**src/rtl/fetch_defs.sv**
```systemverilog
// Shared definitions for the instruction fetch unit: FSM encoding and line geometry.
package fetch_defs;
  typedef enum logic {FETCH = 1'b0, SERVE = 1'b1} fetch_state_e;

  localparam int LINE_OFF_BITS   = 3;
  localparam int WORD_SEL_BIT    = 2;
  localparam int MEM_LATENCY_DEF = 6;
endpackage

```
**src/rtl/instruction_fetch_unit_if.sv**
```systemverilog
// Fetch unit bus: memory line port on one side, decode handshake and redirect on the other.
interface instruction_fetch_unit_if #(
  parameter int ADDR_W  = 16,
  parameter int LINE_W  = 64,
  parameter int INSTR_W = 32
);
  logic [ADDR_W-1:0]  mem_address;
  logic [LINE_W-1:0]  mem_data_line;
  logic               redirect_valid;
  logic [ADDR_W-1:0]  redirect_pc;
  logic               instr_valid;
  logic               instr_ready;
  logic [INSTR_W-1:0] instr;
  logic [ADDR_W-1:0]  instr_pc;

  modport master (
    output mem_address, instr_valid, instr, instr_pc,
    input  mem_data_line, redirect_valid, redirect_pc, instr_ready
  );

  modport slave (
    input  mem_address, instr_valid, instr, instr_pc,
    output mem_data_line, redirect_valid, redirect_pc, instr_ready
  );
endinterface

```
**src/rtl/fetch_line_buffer.sv**
```systemverilog
// One-line instruction buffer: holds the last fetched line, selects a word, compares tags.
module fetch_line_buffer
  import fetch_defs::*;
#(
  parameter int LINE_W  = 64,
  parameter int INSTR_W = 32,
  parameter int TAG_W   = 13
) (
  input  logic               clk,
  input  logic               rst_n,
  input  logic               capture,
  input  logic [LINE_W-1:0]  line_in,
  input  logic [TAG_W-1:0]   tag_in,
  input  logic               word_sel,
  input  logic [TAG_W-1:0]   lookup_tag,
  output logic [INSTR_W-1:0] word,
  output logic               hit
);
  logic [LINE_W-1:0] line_buf;
  logic [TAG_W-1:0]  buf_tag;
  logic              buf_valid;

  always_ff @(posedge clk or negedge rst_n) begin
    if (!rst_n) begin
      line_buf  <= '0;
      buf_tag   <= '0;
      buf_valid <= 1'b0;
    end else if (capture) begin
      line_buf  <= line_in;
      buf_tag   <= tag_in;
      buf_valid <= 1'b1;
    end
  end

  // Big-endian line: the lower-addressed word sits in the upper half.
  assign word = word_sel ? line_buf[INSTR_W-1:0] : line_buf[LINE_W-1 -: INSTR_W];
  assign hit  = buf_valid && (buf_tag == lookup_tag);
endmodule

```
**src/rtl/instruction_fetch_unit.sv**
```systemverilog
// Instruction fetch: line fetch with fixed memory latency, one-line buffer, decode handshake, redirects.
module instruction_fetch_unit
  import fetch_defs::*;
#(
  parameter int                ADDR_W      = 16,
  parameter int                LINE_W      = 64,
  parameter int                INSTR_W     = 32,
  parameter int                MEM_LATENCY = MEM_LATENCY_DEF,
  parameter logic [ADDR_W-1:0] RESET_PC    = '0
) (
  input logic                       clk,
  input logic                       rst_n,
  instruction_fetch_unit_if.master  bus
);
  localparam int TAG_W = ADDR_W - LINE_OFF_BITS;
  localparam int CNT_W = $clog2(MEM_LATENCY + 1);
  localparam logic [CNT_W-1:0] CNT_LOAD = CNT_W'(MEM_LATENCY - 1);

  fetch_state_e       state, state_n;
  logic [ADDR_W-1:0]  pc, pc_n, addr_n, rd_pc;
  logic [CNT_W-1:0]   wait_cnt, cnt_n;
  logic               capture, rd_hit;
  logic [INSTR_W-1:0] word;

  function automatic logic [ADDR_W-1:0] line_addr(input logic [TAG_W-1:0] tag);
    return {tag, {LINE_OFF_BITS{1'b0}}};
  endfunction

  assign rd_pc = bus.redirect_pc & ~ADDR_W'(3);

  fetch_line_buffer #(.LINE_W(LINE_W), .INSTR_W(INSTR_W), .TAG_W(TAG_W)) u_buf (
    .clk        (clk),
    .rst_n      (rst_n),
    .capture    (capture),
    .line_in    (bus.mem_data_line),
    .tag_in     (pc[ADDR_W-1:LINE_OFF_BITS]),
    .word_sel   (pc[WORD_SEL_BIT]),
    .lookup_tag (rd_pc[ADDR_W-1:LINE_OFF_BITS]),
    .word       (word),
    .hit        (rd_hit)
  );

  always_ff @(posedge clk or negedge rst_n) begin
    if (!rst_n) begin
      state           <= FETCH;
      pc              <= RESET_PC;
      bus.mem_address <= line_addr(RESET_PC[ADDR_W-1:LINE_OFF_BITS]);
      wait_cnt        <= CNT_LOAD;
    end else begin
      state           <= state_n;
      pc              <= pc_n;
      bus.mem_address <= addr_n;
      wait_cnt        <= cnt_n;
    end
  end

  // mem_address only moves on FETCH entry; the memory times its latency from that change.
  always_comb begin
    state_n = state;
    pc_n    = pc;
    addr_n  = bus.mem_address;
    cnt_n   = wait_cnt;
    capture = 1'b0;
    if (bus.redirect_valid) begin
      pc_n = rd_pc;
      if (rd_hit) begin
        state_n = SERVE;
      end else begin
        state_n = FETCH;
        addr_n  = line_addr(rd_pc[ADDR_W-1:LINE_OFF_BITS]);
        cnt_n   = CNT_LOAD;
      end
    end else begin
      unique case (state)
        FETCH: begin
          if (wait_cnt == '0) begin
            capture = 1'b1;
            state_n = SERVE;
          end else begin
            cnt_n = wait_cnt - CNT_W'(1);
          end
        end
        SERVE: begin
          if (bus.instr_ready) begin
            pc_n = pc + ADDR_W'(4);
            if (pc[WORD_SEL_BIT]) begin
              state_n = FETCH;
              addr_n  = line_addr(pc[ADDR_W-1:LINE_OFF_BITS] + TAG_W'(1));
              cnt_n   = CNT_LOAD;
            end
          end
        end
        default: state_n = FETCH;
      endcase
    end
  end

  assign bus.instr_valid = (state == SERVE);
  assign bus.instr       = word;
  assign bus.instr_pc    = pc;
endmodule
```
**src/flat_wrapper.sv**
```systemverilog
// flat-port wrapper written by rule: the top's interface ports become plain ports
module instruction_fetch_unit_flat import fetch_defs::*;
#(
  parameter int                ADDR_W      = 16,
  parameter int                LINE_W      = 64,
  parameter int                INSTR_W     = 32,
  parameter int                MEM_LATENCY = MEM_LATENCY_DEF,
  parameter logic [ADDR_W-1:0] RESET_PC    = '0
)
  (clk, rst_n, bus_mem_address, bus_instr_valid, bus_instr, bus_instr_pc, bus_mem_data_line, bus_redirect_valid, bus_redirect_pc, bus_instr_ready);
  instruction_fetch_unit_if #(.ADDR_W(ADDR_W), .LINE_W(LINE_W), .INSTR_W(INSTR_W)) bus_i ();
  input logic clk;
  input logic rst_n;
  output wire logic [$bits(bus_i.mem_address)-1:0] bus_mem_address;
  output wire logic [$bits(bus_i.instr_valid)-1:0] bus_instr_valid;
  output wire logic [$bits(bus_i.instr)-1:0] bus_instr;
  output wire logic [$bits(bus_i.instr_pc)-1:0] bus_instr_pc;
  input wire logic [$bits(bus_i.mem_data_line)-1:0] bus_mem_data_line;
  input wire logic [$bits(bus_i.redirect_valid)-1:0] bus_redirect_valid;
  input wire logic [$bits(bus_i.redirect_pc)-1:0] bus_redirect_pc;
  input wire logic [$bits(bus_i.instr_ready)-1:0] bus_instr_ready;
  assign bus_mem_address = bus_i.mem_address;
  assign bus_instr_valid = bus_i.instr_valid;
  assign bus_instr = bus_i.instr;
  assign bus_instr_pc = bus_i.instr_pc;
  assign bus_i.mem_data_line = bus_mem_data_line;
  assign bus_i.redirect_valid = bus_redirect_valid;
  assign bus_i.redirect_pc = bus_redirect_pc;
  assign bus_i.instr_ready = bus_instr_ready;
  instruction_fetch_unit #(.ADDR_W(ADDR_W), .LINE_W(LINE_W), .INSTR_W(INSTR_W), .MEM_LATENCY(MEM_LATENCY), .RESET_PC(RESET_PC)) u_core (.clk(clk), .rst_n(rst_n), .bus(bus_i));
endmodule
```
**config.mk**
```make
export PLATFORM = asap7
export DESIGN_NAME = instruction_fetch_unit_flat
export DESIGN_NICKNAME = d
export VERILOG_FILES = /design/src/rtl/fetch_defs.sv /design/src/rtl/instruction_fetch_unit_if.sv /design/src/rtl/fetch_line_buffer.sv /design/src/rtl/instruction_fetch_unit.sv /design/src/flat_wrapper.sv
export SDC_FILE = /design/constraint.sdc
export NUM_CORES = 1
export LEC_CHECK = 0
export BUFFER_PORTS_ARGS = -buffer_cell BUFx2_ASAP7_75t_R
export CORE_ASPECT_RATIO = 0.5
export CORE_MARGIN = 2.5
export CORE_UTILIZATION = 35
export CORNER = TC
export CTS_CLUSTER_DIAMETER = 40
export DETAILED_ROUTE_END_ITERATION = 6
export MAX_ROUTING_LAYER = M5
export PLACE_DENSITY_LB_ADDON = 0.1
export SYNTH_ARGS = -nofsm -noshare
export SYNTH_HDL_FRONTEND = slang
export SYNTH_SLANG_ARGS = --single-unit
```
**constraint.sdc**
```tcl
# times in ps, capacitances in fF
create_clock -name clk -period 390 [get_ports clk]
set_input_delay 78 -clock clk [delete_from_list [all_inputs] [get_ports clk]]
set_output_delay 78 -clock clk [all_outputs]
set_load 0.5 [all_outputs]
```
* Word level (Yosys, flattened, before mapping)
Index checks and enable logic that the tools add are counted.
Word-level totals: output and inout port bits 65, bits of input ports 84, register bits 114
Cells by class: muxes and demuxes 23, reductions and logical operators 8, eq/ne operators 5, bitwise operators 1, add/sub/neg operators 3
Operator list (number):
- 16-bit two-way mux | 8
- 32-bit two-way mux | 1
- 16-bit by 3-bit adder with 16-bit output (second input constant) | 1
- 3-bit two-way mux | 5
- 13-bit by 1-bit adder with 13-bit output (second input constant) | 1
- 13-bit == test | 1
- 3-bit != test (second input constant) | 3
- 4-bit AND reduction | 2
- 1-bit two-way mux | 7
- 3-bit case mux with 2 select lines | 1
- 2-bit nonzero test | 3
- 3-bit logical NOT | 1
- 3-bit by 1-bit subtractor with 3-bit output (second input constant) | 1
- 2-bit != test (second input constant) | 1
- 1-bit case mux with 2 select lines | 1
- 2-bit AND reduction | 1
- 1-bit logical AND | 1
- 1-bit NOT | 1

* Depth between registers and ports, before layout
Gate-level depths: netlist of run 1.
depth in word-level cells 5, gate-level depth with buffers 8

* By module
Synthesis of run 1 repeated with hierarchy kept, for this count alone.
Unflattened totals: cells, all modules 601, area total of the unflattened synthesis 85.803 um2
By module, submodules not included:
- fetch_line_buffer | times used 1, cells each 374, area each 55.506 um2, sequential area each 29.568 um2
- instruction_fetch_unit | times used 1, cells each 227, area each 30.297 um2, sequential area each 11.751 um2

* Worst setup path before layout of run 1
Ideal clock, no wire load.
path kind input to register, start in bus_redirect_pc[3], end reg u_core.bus.mem_address[3] (netlist name), required time 371.2 ps, slack 79.5 ps, stages 6, buffers on the path 1, arrival time 291.7 ps, setup time 18.8 ps, cells stage by stage XNOR2x2 -> OR4x1 -> OR4x1 -> OAI22x1 -> BUFx6f -> OA21x2
Between the ends: longest elaborated chain between the ends 4
Ends and longest elaborated chain:
- from (decl) | line flat_wrapper.sv:20 | input wire logic [$bits(bus_i.redirect_pc)-1:0] bus_redirect_pc;
- 13-bit == test | line fetch_line_buffer.sv:37 | assign hit = buf_valid && (buf_tag == lookup_tag);
- 1-bit logical AND | line fetch_line_buffer.sv:37
- 2-bit != test (no line)
- 4-bit AND reduction (no line)
Several ways; a longest one is shown, not always the timed one. The select of a mux whose other input is x is not followed. A chain may end at the register's enable or synchronous reset.

* Worst setup path in the final report of run 1
start reg u_core.pc[2], in the netlist u_core.bus.instr_pc[2], end out bus_instr[12]
Between the ends: longest elaborated chain between the ends 1
Ends and longest elaborated chain:
- from (decl) | line instruction_fetch_unit.sv:20 | logic [ADDR_W-1:0] pc, pc_n, addr_n, rd_pc;
- from (signal assigned) | line instruction_fetch_unit.sv:51 | pc <= pc_n;
- 32-bit two-way mux | line fetch_line_buffer.sv:36 | assign word = word_sel ? line_buf[INSTR_W-1:0] : line_buf[LINE_W-1 -: INSTR_W];
- to (decl) | line flat_wrapper.sv:16 | output wire logic [$bits(bus_i.instr)-1:0] bus_instr;
No other way between the ends.

==> impl_metrics.env, run 1 <==
export IMPL_powerDensity_nw_per_um2=12400
export IMPL_relSlewSlack=0.452
export IMPL_skew_ps=3.90
export IMPL_ys_warn_count=1
export IMPL_grt_overflow=0
export IMPL_cts_sinks=109
export IMPL_io_pins=149
export IMPL_ant_nets=0
export IMPL_synthArstFlopShare=1.00
export IMPL_endpoint_kind="output port"
export IMPL_die_h_um=16.0
export IMPL_synth_top_area_cell="DFFASRHQNx1"
export IMPL_synth_area_sq_um=84.6
export IMPL_synth_cells=591
export IMPL_diodes=0
export IMPL_numCtsBuffers=9
export IMPL_worst_pin_slew_ps=175
export IMPL_period_share=0.951
export IMPL_dp_cells=896
export IMPL_cts_root_buffer="BUFx8"
export IMPL_synth_cell_type_count=34
export IMPL_worst_slack_ps=19.0
export IMPL_critPathArrivalTime_ps=293
export IMPL_critPathMaxFanout=66
export IMPL_cts_resized=0
export IMPL_post_cts_setup_buffers=0
export IMPL_clkLatencyLatePin_ps=58
export IMPL_max_freq_mhz=2700
export IMPL_required_ps=312
export IMPL_ctsHoldBuffers=0
export IMPL_hold_viol=0
export IMPL_synth_area_top_cells="DFFASRHQNx1 49%, AO21x1 8.8%, OA21x2 7.1%"
export IMPL_avgSynthCellArea_sq_um=0.143
export IMPL_synth_top_cell_area_share=0.489
export IMPL_finalSetupTns_ps=0
export IMPL_fin_cells=912
export IMPL_ir_worst_vdd_mv=5.49
export IMPL_ys_flop_type="DFFASRHQNx1"
export IMPL_leakage_nw=67.8
export IMPL_fin_crit_ps=371
export IMPL_die_x_um=27.0
export IMPL_nets=913
export IMPL_cts_max_level=3
export IMPL_power_w=0.00127
export IMPL_syn_to_final_growth_pct=21.7
export IMPL_slew_violations=0
export IMPL_status="finished clean"
export IMPL_io_buffers=141
export IMPL_num_rows=39
export IMPL_grt_max_degree=67
export IMPL_nFillCells=1264
export IMPL_cts_path_max_buffers=2
export IMPL_ys_seq_elements=109
export IMPL_grt_usage=0.0760
export IMPL_drtIter0Drc=143
export IMPL_first_global_vias=5518
export IMPL_dpl_hpwl_mm=1.55
export IMPL_detail_route_wirelength_mm=2.08
export IMPL_start_util=0.366
export IMPL_place_ws_ps=46.6
export IMPL_clkSlewWorstSetupHoldPaths_ps=19
export IMPL_hold_class="in -> async"
export IMPL_core_area_sq_um=231
export IMPL_cts_tree="done"
export IMPL_yosysSeqAreaShare=0.489
export IMPL_gp_congestion=0.555
export IMPL_critPathKind="reg -> out"
export IMPL_wl_per_cell_um=2.28
export IMPL_drv_cap=0
export IMPL_r2r_start="u_core.bus.instr_pc[5]"
export IMPL_rsz0062_at_grt="false"
export IMPL_num_vias=5964
export IMPL_finalSetupViolCount=0
export IMPL_vias_per_cell=6.54
export IMPL_final_util=0.446
export IMPL_start_kind="register"
export IMPL_drcViolationCount=0
export IMPL_cp_startpoint="u_core.bus.instr_pc[2]"
export IMPL_layout_drive_gt1_share=0.360
export IMPL_die_area_sq_um=432
export IMPL_firstDrtPassIters=4
export IMPL_grt_pass1_wl_mm=3.16
==> where the power goes <==
group          leakage [nW]  internal, W  switching, W
registers              19.1     0.000496     0.0000912
clock network          3.36     0.000118      0.000113
logic                  45.3     0.000270      0.000185
total                  67.8     0.000884      0.000389
==> per-stage QoR <==
stage / hold slack [ps] / cell area [sq um]
after floorplan: 51.3 / 89.5
after global placement: 55.6 / 100
after detailed placement: 55.6 / 100
after CTS: 35.7 / 103
after global routing: 33.1 / 103
final: 34.9 / 103
==> logic make-up after synthesis <==
kind of cell | Yosys count | synth area share
buf+inv | 105 | 0.0740
simple gates | 180 | 0.192
flops | 109 | 0.489
compound gates | 177 | 0.210
other cells | 2 | 0.00103
xor+xnor | 18 | 0.0345
==> final cells by class <==
type | instances | area [sq um] | area share
Clock buffer | 14 | 2.33 | 0.0227
Clock inverter | 2 | 0.146 | 0.00142
Inverter | 63 | 2.77 | 0.0269
Multi-Input combinational cell | 375 | 36.9 | 0.359
Sequential cell | 109 | 41.3 | 0.402
Tap cell | 78 | 2.27 | 0.0221
Tie cell | 114 | 4.99 | 0.0485
Timing Repair Buffer | 157 | 12.2 | 0.118
==> metal layers <==
metal	routed length [um]	GRT usage	up-vias
M3	969	0.112	264
M4	133	0.0245	143
M5	212	0.0358	0
M7	0	-	-
M2	767	0.115	3283
M1	-	-	2274
M6	0	-	0
==> state kept, by name, indices dropped and copies added, names as in the netlist <==
name                    flops
u_core.bus.instr_pc        14
u_core.bus.instr_valid      1
u_core.bus.mem_address     13
u_core.u_buf.buf_tag       13
u_core.u_buf.buf_valid      1
u_core.u_buf.line_buf      64
u_core.wait_cnt             3
==> synthesized netlist by cell type, types with 2 or more instances <==
master / instances
AND2x2: 41
AND3x1: 7
AO21x1: 85
AO221x1: 3
AOI21x1: 7
AOI221x1: 2
BUFx2: 33
BUFx3: 4
BUFx6f: 5
DFFASRHQNx1: 109
INVx1: 62
NAND2x1: 63
NOR2x1: 38
OA21x2: 59
OAI21x1: 12
OAI22x1: 4
OR2x2: 5
OR3x1: 11
OR4x1: 11
XNOR2x1: 2
XNOR2x2: 15
==> layout by cell type, fill, tap and decap left out, types with 2 or more instances in the layout <==
cell type	count
DFFASRHQNx1	109
NOR2x1	38
BUFx10	5
OR3x1	11
TIEHIx1	109
NAND2x1	63
XNOR2x2	15
AND3x1	7
BUFx2	142
BUFx3	11
AO221x1	3
INVx3	2
AND2x2	41
OR2x2	5
AOI21x1	7
TIELOx1	5
INVx1	62
BUFx8	9
XNOR2x1	2
AOI221x1	2
OR4x1	11
BUFx6f	4
OAI22x1	4
OAI21x1	12
AO21x1	85
OA21x2	59
==> worst max-delay path: stages, from the launching register on <==
cell	delay, ps
DFFASRHQNx1	77
BUFx6f	49
NAND2x1	35
OA21x2	26
BUFx2	18
==> path summary, 6_finish.rpt <==
| kind | endpoint | slack, ps | cells past startpoint |
|---|---|---|---|
| max reg2reg | u_core.bus.mem_address[12] | 67 | 6 |
| min in group clk | u_core.u_buf.line_buf[33] | 39 | 2 |
| max in group asynchronous | u_core.u_buf.line_buf[17] | 242 | 2 |
| max | bus_instr[12] | 19 | 4 |
| min reg2reg | u_core.u_buf.buf_valid | 56 | 1 |
| min | u_core.bus.instr_pc[9] | 35 | 1 |
(Power assumes the default switching activity.)
==> run 2, diff against run 1 <==
- SYNTH_HIERARCHICAL: unset -> 1
- SYNTH_MINIMUM_KEEP_SIZE: unset -> 0
- TNS_END_PERCENT: unset -> 10
==> run 2 against run 1 <==
  * Maximum frequency rose by 8.2%
  * Core utilization is 1.1 points lower
  * Sequential share of layout area down 0.28 points
  * Non-clock buffer count shrank 1
  * Via count grew 2.1%
  * Final cell count grew 0.99%
  * Synthesized cell count increased by 1.7%
  * Combinational power is 9.2% higher
  * Sequential power rose by 5.3%
  * Critical endpoint is now u_core/bus.mem_address[5]
  * Largest cell class unchanged
==> impl_metrics.env, run 2 <==
export IMPL_status="finished clean"
export IMPL_synth_top_cell_area_share=0.482
export IMPL_cts_root_buffer="BUFx8"
export IMPL_synth_cell_type_count=36
export IMPL_drcViolationCount=0
export IMPL_power_frac_seq=0.465
export IMPL_drv_cap=0
export IMPL_leakage_nw=64.4
export IMPL_first_global_vias=5618
export IMPL_p_sw_frac=0.317
export IMPL_synth_area_top_cells="DFFASRHQNx1 48%, AO21x1 9.0%, NOR2x1 8.1%"
export IMPL_num_vias=6088
export IMPL_hold_viol=0
export IMPL_grt_pass1_wl_mm=3.24
export IMPL_synth_common_cells="109 x DFFASRHQNx1, 88 x AO21x1, 79 x NOR2x1"
export IMPL_die_x_um=27.1
export IMPL_skew_ps=4.01
export IMPL_fin_crit_ps=343
export IMPL_max_flop_register="u_core/u_buf/line_buf"
export IMPL_io_pins=149
export IMPL_post_cts_setup_buffers=0
export IMPL_largest_register_ffs=64
export IMPL_numCtsBuffers=9
export IMPL_slew_violations=0
export IMPL_relSlewSlack=0.359
export IMPL_cts_path_max_buffers=2
export IMPL_ant_nets=0
export IMPL_ys_warn_count=34
export IMPL_p_switching_w=0.000421
export IMPL_critPathKind="reg -> reg"
export IMPL_synth_top_area_cell="DFFASRHQNx1"
export IMPL_wl_per_cell_um=2.35
export IMPL_worst_pin_slew_ps=205
export IMPL_grt_usage=0.0775
export IMPL_diodes=0
export IMPL_period_share=0.879
export IMPL_dp_cells=905
export IMPL_grt_max_degree=90
export IMPL_dpl_hpwl_mm=1.64
export IMPL_firstDrtPassIters=4
export IMPL_die_h_um=16.1
export IMPL_ys_seq_elements=109
export IMPL_synth_most_common_cell="DFFASRHQNx1"
export IMPL_vias_per_cell=6.61
export IMPL_detail_route_wirelength_mm=2.16
export IMPL_num_rows=40
export IMPL_synth_cells=601
export IMPL_cts_sinks=109
export IMPL_yosysSeqAreaShare=0.482
export IMPL_final_cell_mix="142 x BUFx2, 109 x DFFASRHQNx1, 109 x TIEHIx1"
export IMPL_cts_max_level=3
export IMPL_gp_congestion=0.595
export IMPL_endpoint_kind="register"
export IMPL_cts_tree="done"
export IMPL_pwr_share_clk=0.162
export IMPL_synth_area_sq_um=85.8
export IMPL_grt_overflow=0
export IMPL_finalSetupViolCount=0
export IMPL_die_area_sq_um=436
export IMPL_ys_flop_type="DFFASRHQNx1"
export IMPL_start_kind="register"
export IMPL_final_common_cell="BUFx2"
export IMPL_finalSetupTns_ps=0
export IMPL_ctsHoldBuffers=0
export IMPL_critPathMaxFanout=9
export IMPL_ir_worst_vdd_mv=6.65
export IMPL_rsz0062_at_grt="false"
export IMPL_synthArstFlopShare=1.00
export IMPL_clkLatencyLatePin_ps=58
export IMPL_fin_cells=921
export IMPL_layout_drive_gt1_share=0.307
export IMPL_avgSynthCellArea_sq_um=0.143
export IMPL_drtIter0Drc=113
export IMPL_critPathArrivalTime_ps=382
export IMPL_nets=920
export IMPL_p_int_w=0.000909
export IMPL_start_util=0.360
export IMPL_power_frac_comb=0.373
export IMPL_powerDensity_nw_per_um2=12800
export IMPL_syn_to_final_growth_pct=20.8
export IMPL_required_ps=429
export IMPL_max_freq_mhz=2920
export IMPL_core_area_sq_um=239
export IMPL_cts_resized=0
export IMPL_clkSlewWorstSetupHoldPaths_ps=19
export IMPL_hold_class="in -> async"
export IMPL_io_buffers=141
-- run 2: cell types whose count changed after synthesis, sizes merged, moves of 3 or more --
cell   delta
NOR2     +41
AND2     -31
OA21     -20
NAND2    -19
XOR2      +9
INV       +8
OR5       +7
OA211     +5
AO21      +4
OAI22     -4
AND4      +3
OAI21     +3
OR2       +3
-- run 2: cell families (layout without fill, tap and decap cells) --
family          count (synthesis)  in the layout  share of synthesized area
flops                         109            109                      0.482
other cells                     3            114                    0.00153
xor+xnor                       25             25                     0.0484
buf+inv                       114            243                     0.0804
simple gates                  182            182                      0.191
compound gates                168            168                      0.197
-- run 2: stage by stage --
stage,hold WS (ps),worst slack [ps],instance area (sq um),power [W],utilization
after floorplan,51.3,55.6,90.7,0.00100,-
after global placement,57.2,15.8,101,0.00113,0.425
after detailed placement,57.3,15.8,101,0.00113,0.425
after CTS,34.6,48.2,104,0.00135,0.434
after global routing,29.1,36.1,104,0.00139,0.434
final,25.5,47.2,104,0.00133,0.434
-- run 2: area by class of cell --
| cell class | count | area (sq um) |
|---|---|---|
| Sequential cell | 109 | 41.3 |
| Tap cell | 80 | 2.33 |
| Tie cell | 114 | 4.99 |
| Fill cell | 1296 | 135 |
| Multi-Input combinational cell | 375 | 37.5 |
| Clock inverter | 3 | 0.233 |
| Inverter | 71 | 3.15 |
| Timing Repair Buffer | 156 | 12.1 |
| Clock buffer | 13 | 2.07 |
-- run 2: critical path, cell delays in order (launching register included) --
cell         delay [ps]
DFFASRHQNx1          68
XOR2x2               39
AND4x1               33
AND4x2               42
INVx1                13
AO32x1               57
OA211x2              57
AOI21x1              13
-- run 2: per-layer routing --
| metal | vias up | routed length [um] | global-route usage | share of wire |
|---|---|---|---|---|
| M1 | 2297 | - | - | - |
| M2 | 3349 | 814 | 0.123 | 0.38 |
| M3 | 300 | 1010 | 0.113 | 0.47 |
| M4 | 142 | 139 | 0.0232 | 0.064 |
| M5 | 0 | 194 | 0.0336 | 0.090 |
| M6 | 0 | 0 | - | 0 |
| M7 | - | 0 | - | 0 |
-- run 2: path summary, 6_finish.rpt --
path / startpoint / to / slack, ps / depth (start not counted)
setup / recovery: u_core/u_buf/buf_tag[6] / u_core/bus.mem_address[5] / 47 / 7
hold / removal: rst_n / u_core/u_buf/line_buf[56] / 26 / 1
setup reg to reg: u_core/u_buf/buf_tag[6] / u_core/bus.mem_address[5] / 47 / 7
hold reg to reg: u_core/bus.mem_address[10] / u_core/bus.mem_address[10] / 57 / 1
max in group asynchronous: rst_n / u_core/u_buf/line_buf[49] / 227 / 2
min in group clk: bus_redirect_pc[2] / u_core/bus.instr_pc[2] / 38 / 2
-- run 2: power by group through the flow --
| stage | Sequential (W) | Combinational (W) | Clock (W) |
|---|---|---|---|
| final | 0.000618 | 0.000497 | 0.000216 |
| after global routing | 0.000628 | 0.000528 | 0.000233 |
| after CTS | 0.000619 | 0.000505 | 0.000223 |
| after detailed placement | 0.000627 | 0.000503 | 0 |
| after global placement | 0.000627 | 0.000500 | 0 |
| after floorplan | 0.000613 | 0.000387 | 0 |
==> run 3, diff against run 2 <==
- CORE_ASPECT_RATIO: 0.5 -> 2
==> run 3 against run 2 <==
  * Clock-buffer cell count rose by 1
  * Clock skew is 0.39 ps higher
  * Combinational power rose by 0.8%
  * Largest cell class unchanged
  * Highest routed layer unchanged
==> impl_metrics.env, run 3 (synthesized netlist as in run 2, its figures left out) <==
export IMPL_vias_per_cell=6.05
export IMPL_post_cts_setup_buffers=0
export IMPL_skew_ps=4.40
export IMPL_worst_slack_ps=24.6
export IMPL_r2r_cells=7
export IMPL_ir_worst_vdd_mv=5.58
export IMPL_syn_to_final_growth_pct=23.5
export IMPL_start_util=0.356
export IMPL_largest_register_ffs=64
export IMPL_max_freq_mhz=2740
export IMPL_gp_congestion=0.566
export IMPL_layout_drive_gt1_share=0.307
export IMPL_final_cell_mix="141 x BUFx2, 109 x DFFASRHQNx1, 109 x TIEHIx1"
export IMPL_num_rows=81
export IMPL_slew_violations=0
export IMPL_start_kind="register"
export IMPL_finalSetupTns_ps=0
export IMPL_cts_max_level=3
export IMPL_critPathMaxFanout=26
export IMPL_io_pins=149
export IMPL_clkLatencyLatePin_ps=58
export IMPL_relSlewSlack=0.433
export IMPL_critPathArrivalTime_ps=287
export IMPL_grt_usage=0.0823
export IMPL_num_vias=6064
export IMPL_drcViolationCount=0
export IMPL_finalSetupViolCount=0
export IMPL_numCtsBuffers=9
export IMPL_core_area_sq_um=241
export IMPL_cts_tree="done"
export IMPL_die_x_um=16.1
export IMPL_rsz0062_at_grt="false"
export IMPL_firstDrtPassIters=4
export IMPL_place_ws_ps=12.9
export IMPL_dpl_hpwl_mm=1.80
export IMPL_hold_class="in -> async"
export IMPL_wl_per_cell_um=2.31
export IMPL_first_global_vias=5780
export IMPL_leakage_nw=64.3
export IMPL_fin_crit_ps=365
export IMPL_drv_cap=0
export IMPL_critPathKind="reg -> out"
export IMPL_diodes=0
export IMPL_cts_root_buffer="BUFx8"
export IMPL_ant_nets=0
export IMPL_clkSlewWorstSetupHoldPaths_ps=21
export IMPL_period_share=0.937
export IMPL_cts_resized=0
export IMPL_detail_route_wirelength_mm=2.31
export IMPL_drtIter0Drc=79
export IMPL_max_flop_register="u_core/u_buf/line_buf"
export IMPL_die_area_sq_um=436
export IMPL_endpoint_kind="output port"
export IMPL_grt_max_degree=92
export IMPL_nets=920
export IMPL_die_h_um=27.1
export IMPL_status="finished clean"
export IMPL_ctsHoldBuffers=0
export IMPL_final_common_cell="BUFx2"
export IMPL_cts_sinks=109
export IMPL_hold_viol=0
export IMPL_grt_pass1_wl_mm=3.44
export IMPL_grt_overflow=0
export IMPL_cts_path_max_buffers=2
export IMPL_io_buffers=141
export IMPL_final_util=0.440
export IMPL_powerDensity_nw_per_um2=12800
export IMPL_required_ps=312
export IMPL_worst_pin_slew_ps=181
-- run 3: changes by cell type in the layout (fill, tap and decap cells not counted) --
cell    change
BUFx3       +4
BUFx6f      -4
BUFx8       +2
BUFx2       -1
INVx3       -1
INVx4       -1
INVx5       +1
-- run 3: power by group --
| part | leakage (nW) | switching, W | internal [W] | total, W |
|---|---|---|---|---|
| clock network | 3.38 | 0.000113 | 0.000118 | 0.000231 |
| registers | 19.2 | 0.000115 | 0.000504 | 0.000620 |
| logic | 41.8 | 0.000202 | 0.000299 | 0.000501 |
-- run 3: area by class of cell --
| class | instances | area (sq um) |
|---|---|---|
| Tie cell | 114 | 4.99 |
| Fill cell | 1328 | 135 |
| Clock inverter | 2 | 0.175 |
| Tap cell | 162 | 4.72 |
| Timing Repair Buffer | 156 | 11.8 |
| Inverter | 71 | 3.15 |
| Clock buffer | 14 | 2.35 |
| Sequential cell | 109 | 41.3 |
| Multi-Input combinational cell | 375 | 37.5 |
-- run 3: layer usage --
metal  track usage  wire length, um  vias to the layer above
M1               -                -                     2297
M2           0.124              849                     3419
M3           0.132             1150                      276
M5          0.0234              111                        0
M7               -                0                        -
M6               -                0                        0
M4          0.0284              198                       72
-- run 3: metrics by stage --
stage	instances	total power [W]	cell area [sq um]	hold WS [ps]
2_1_floorplan	712	0.00100	90.7	51.3
3_3_place_gp	987	0.00113	103	59.3
3_5_place_dp	987	0.00113	103	58.9
4_1_cts	1003	0.00137	106	28.2
5_1_grt	1003	0.00141	106	27.1
6_report	1003	0.00135	106	28.8
-- run 3: worst max-delay path: stages (launching register included) --
cell	delay (ps)
DFFASRHQNx1	91
INVx2	19
BUFx3	46
NAND2x1	22
OA21x2	26
BUFx2	19
-- run 3: path summary, 6_finish.rpt --
kind | slack [ps] | endpoint | from
max in group asynchronous | 258 | u_core/u_buf/line_buf[19] | rst_n
min in group clk | 37 | u_core/bus.instr_pc[2] | bus_redirect_pc[2]
worst min-delay path | 29 | u_core/bus.mem_address[14] | rst_n
worst max register to register | 46 | u_core/bus.mem_address[6] | u_core/u_buf/buf_tag[6]
worst max-delay path | 25 | bus_instr[29] | u_core/bus.instr_pc[2]
worst min register to register | 58 | u_core/bus.mem_address[10] | u_core/bus.mem_address[10]
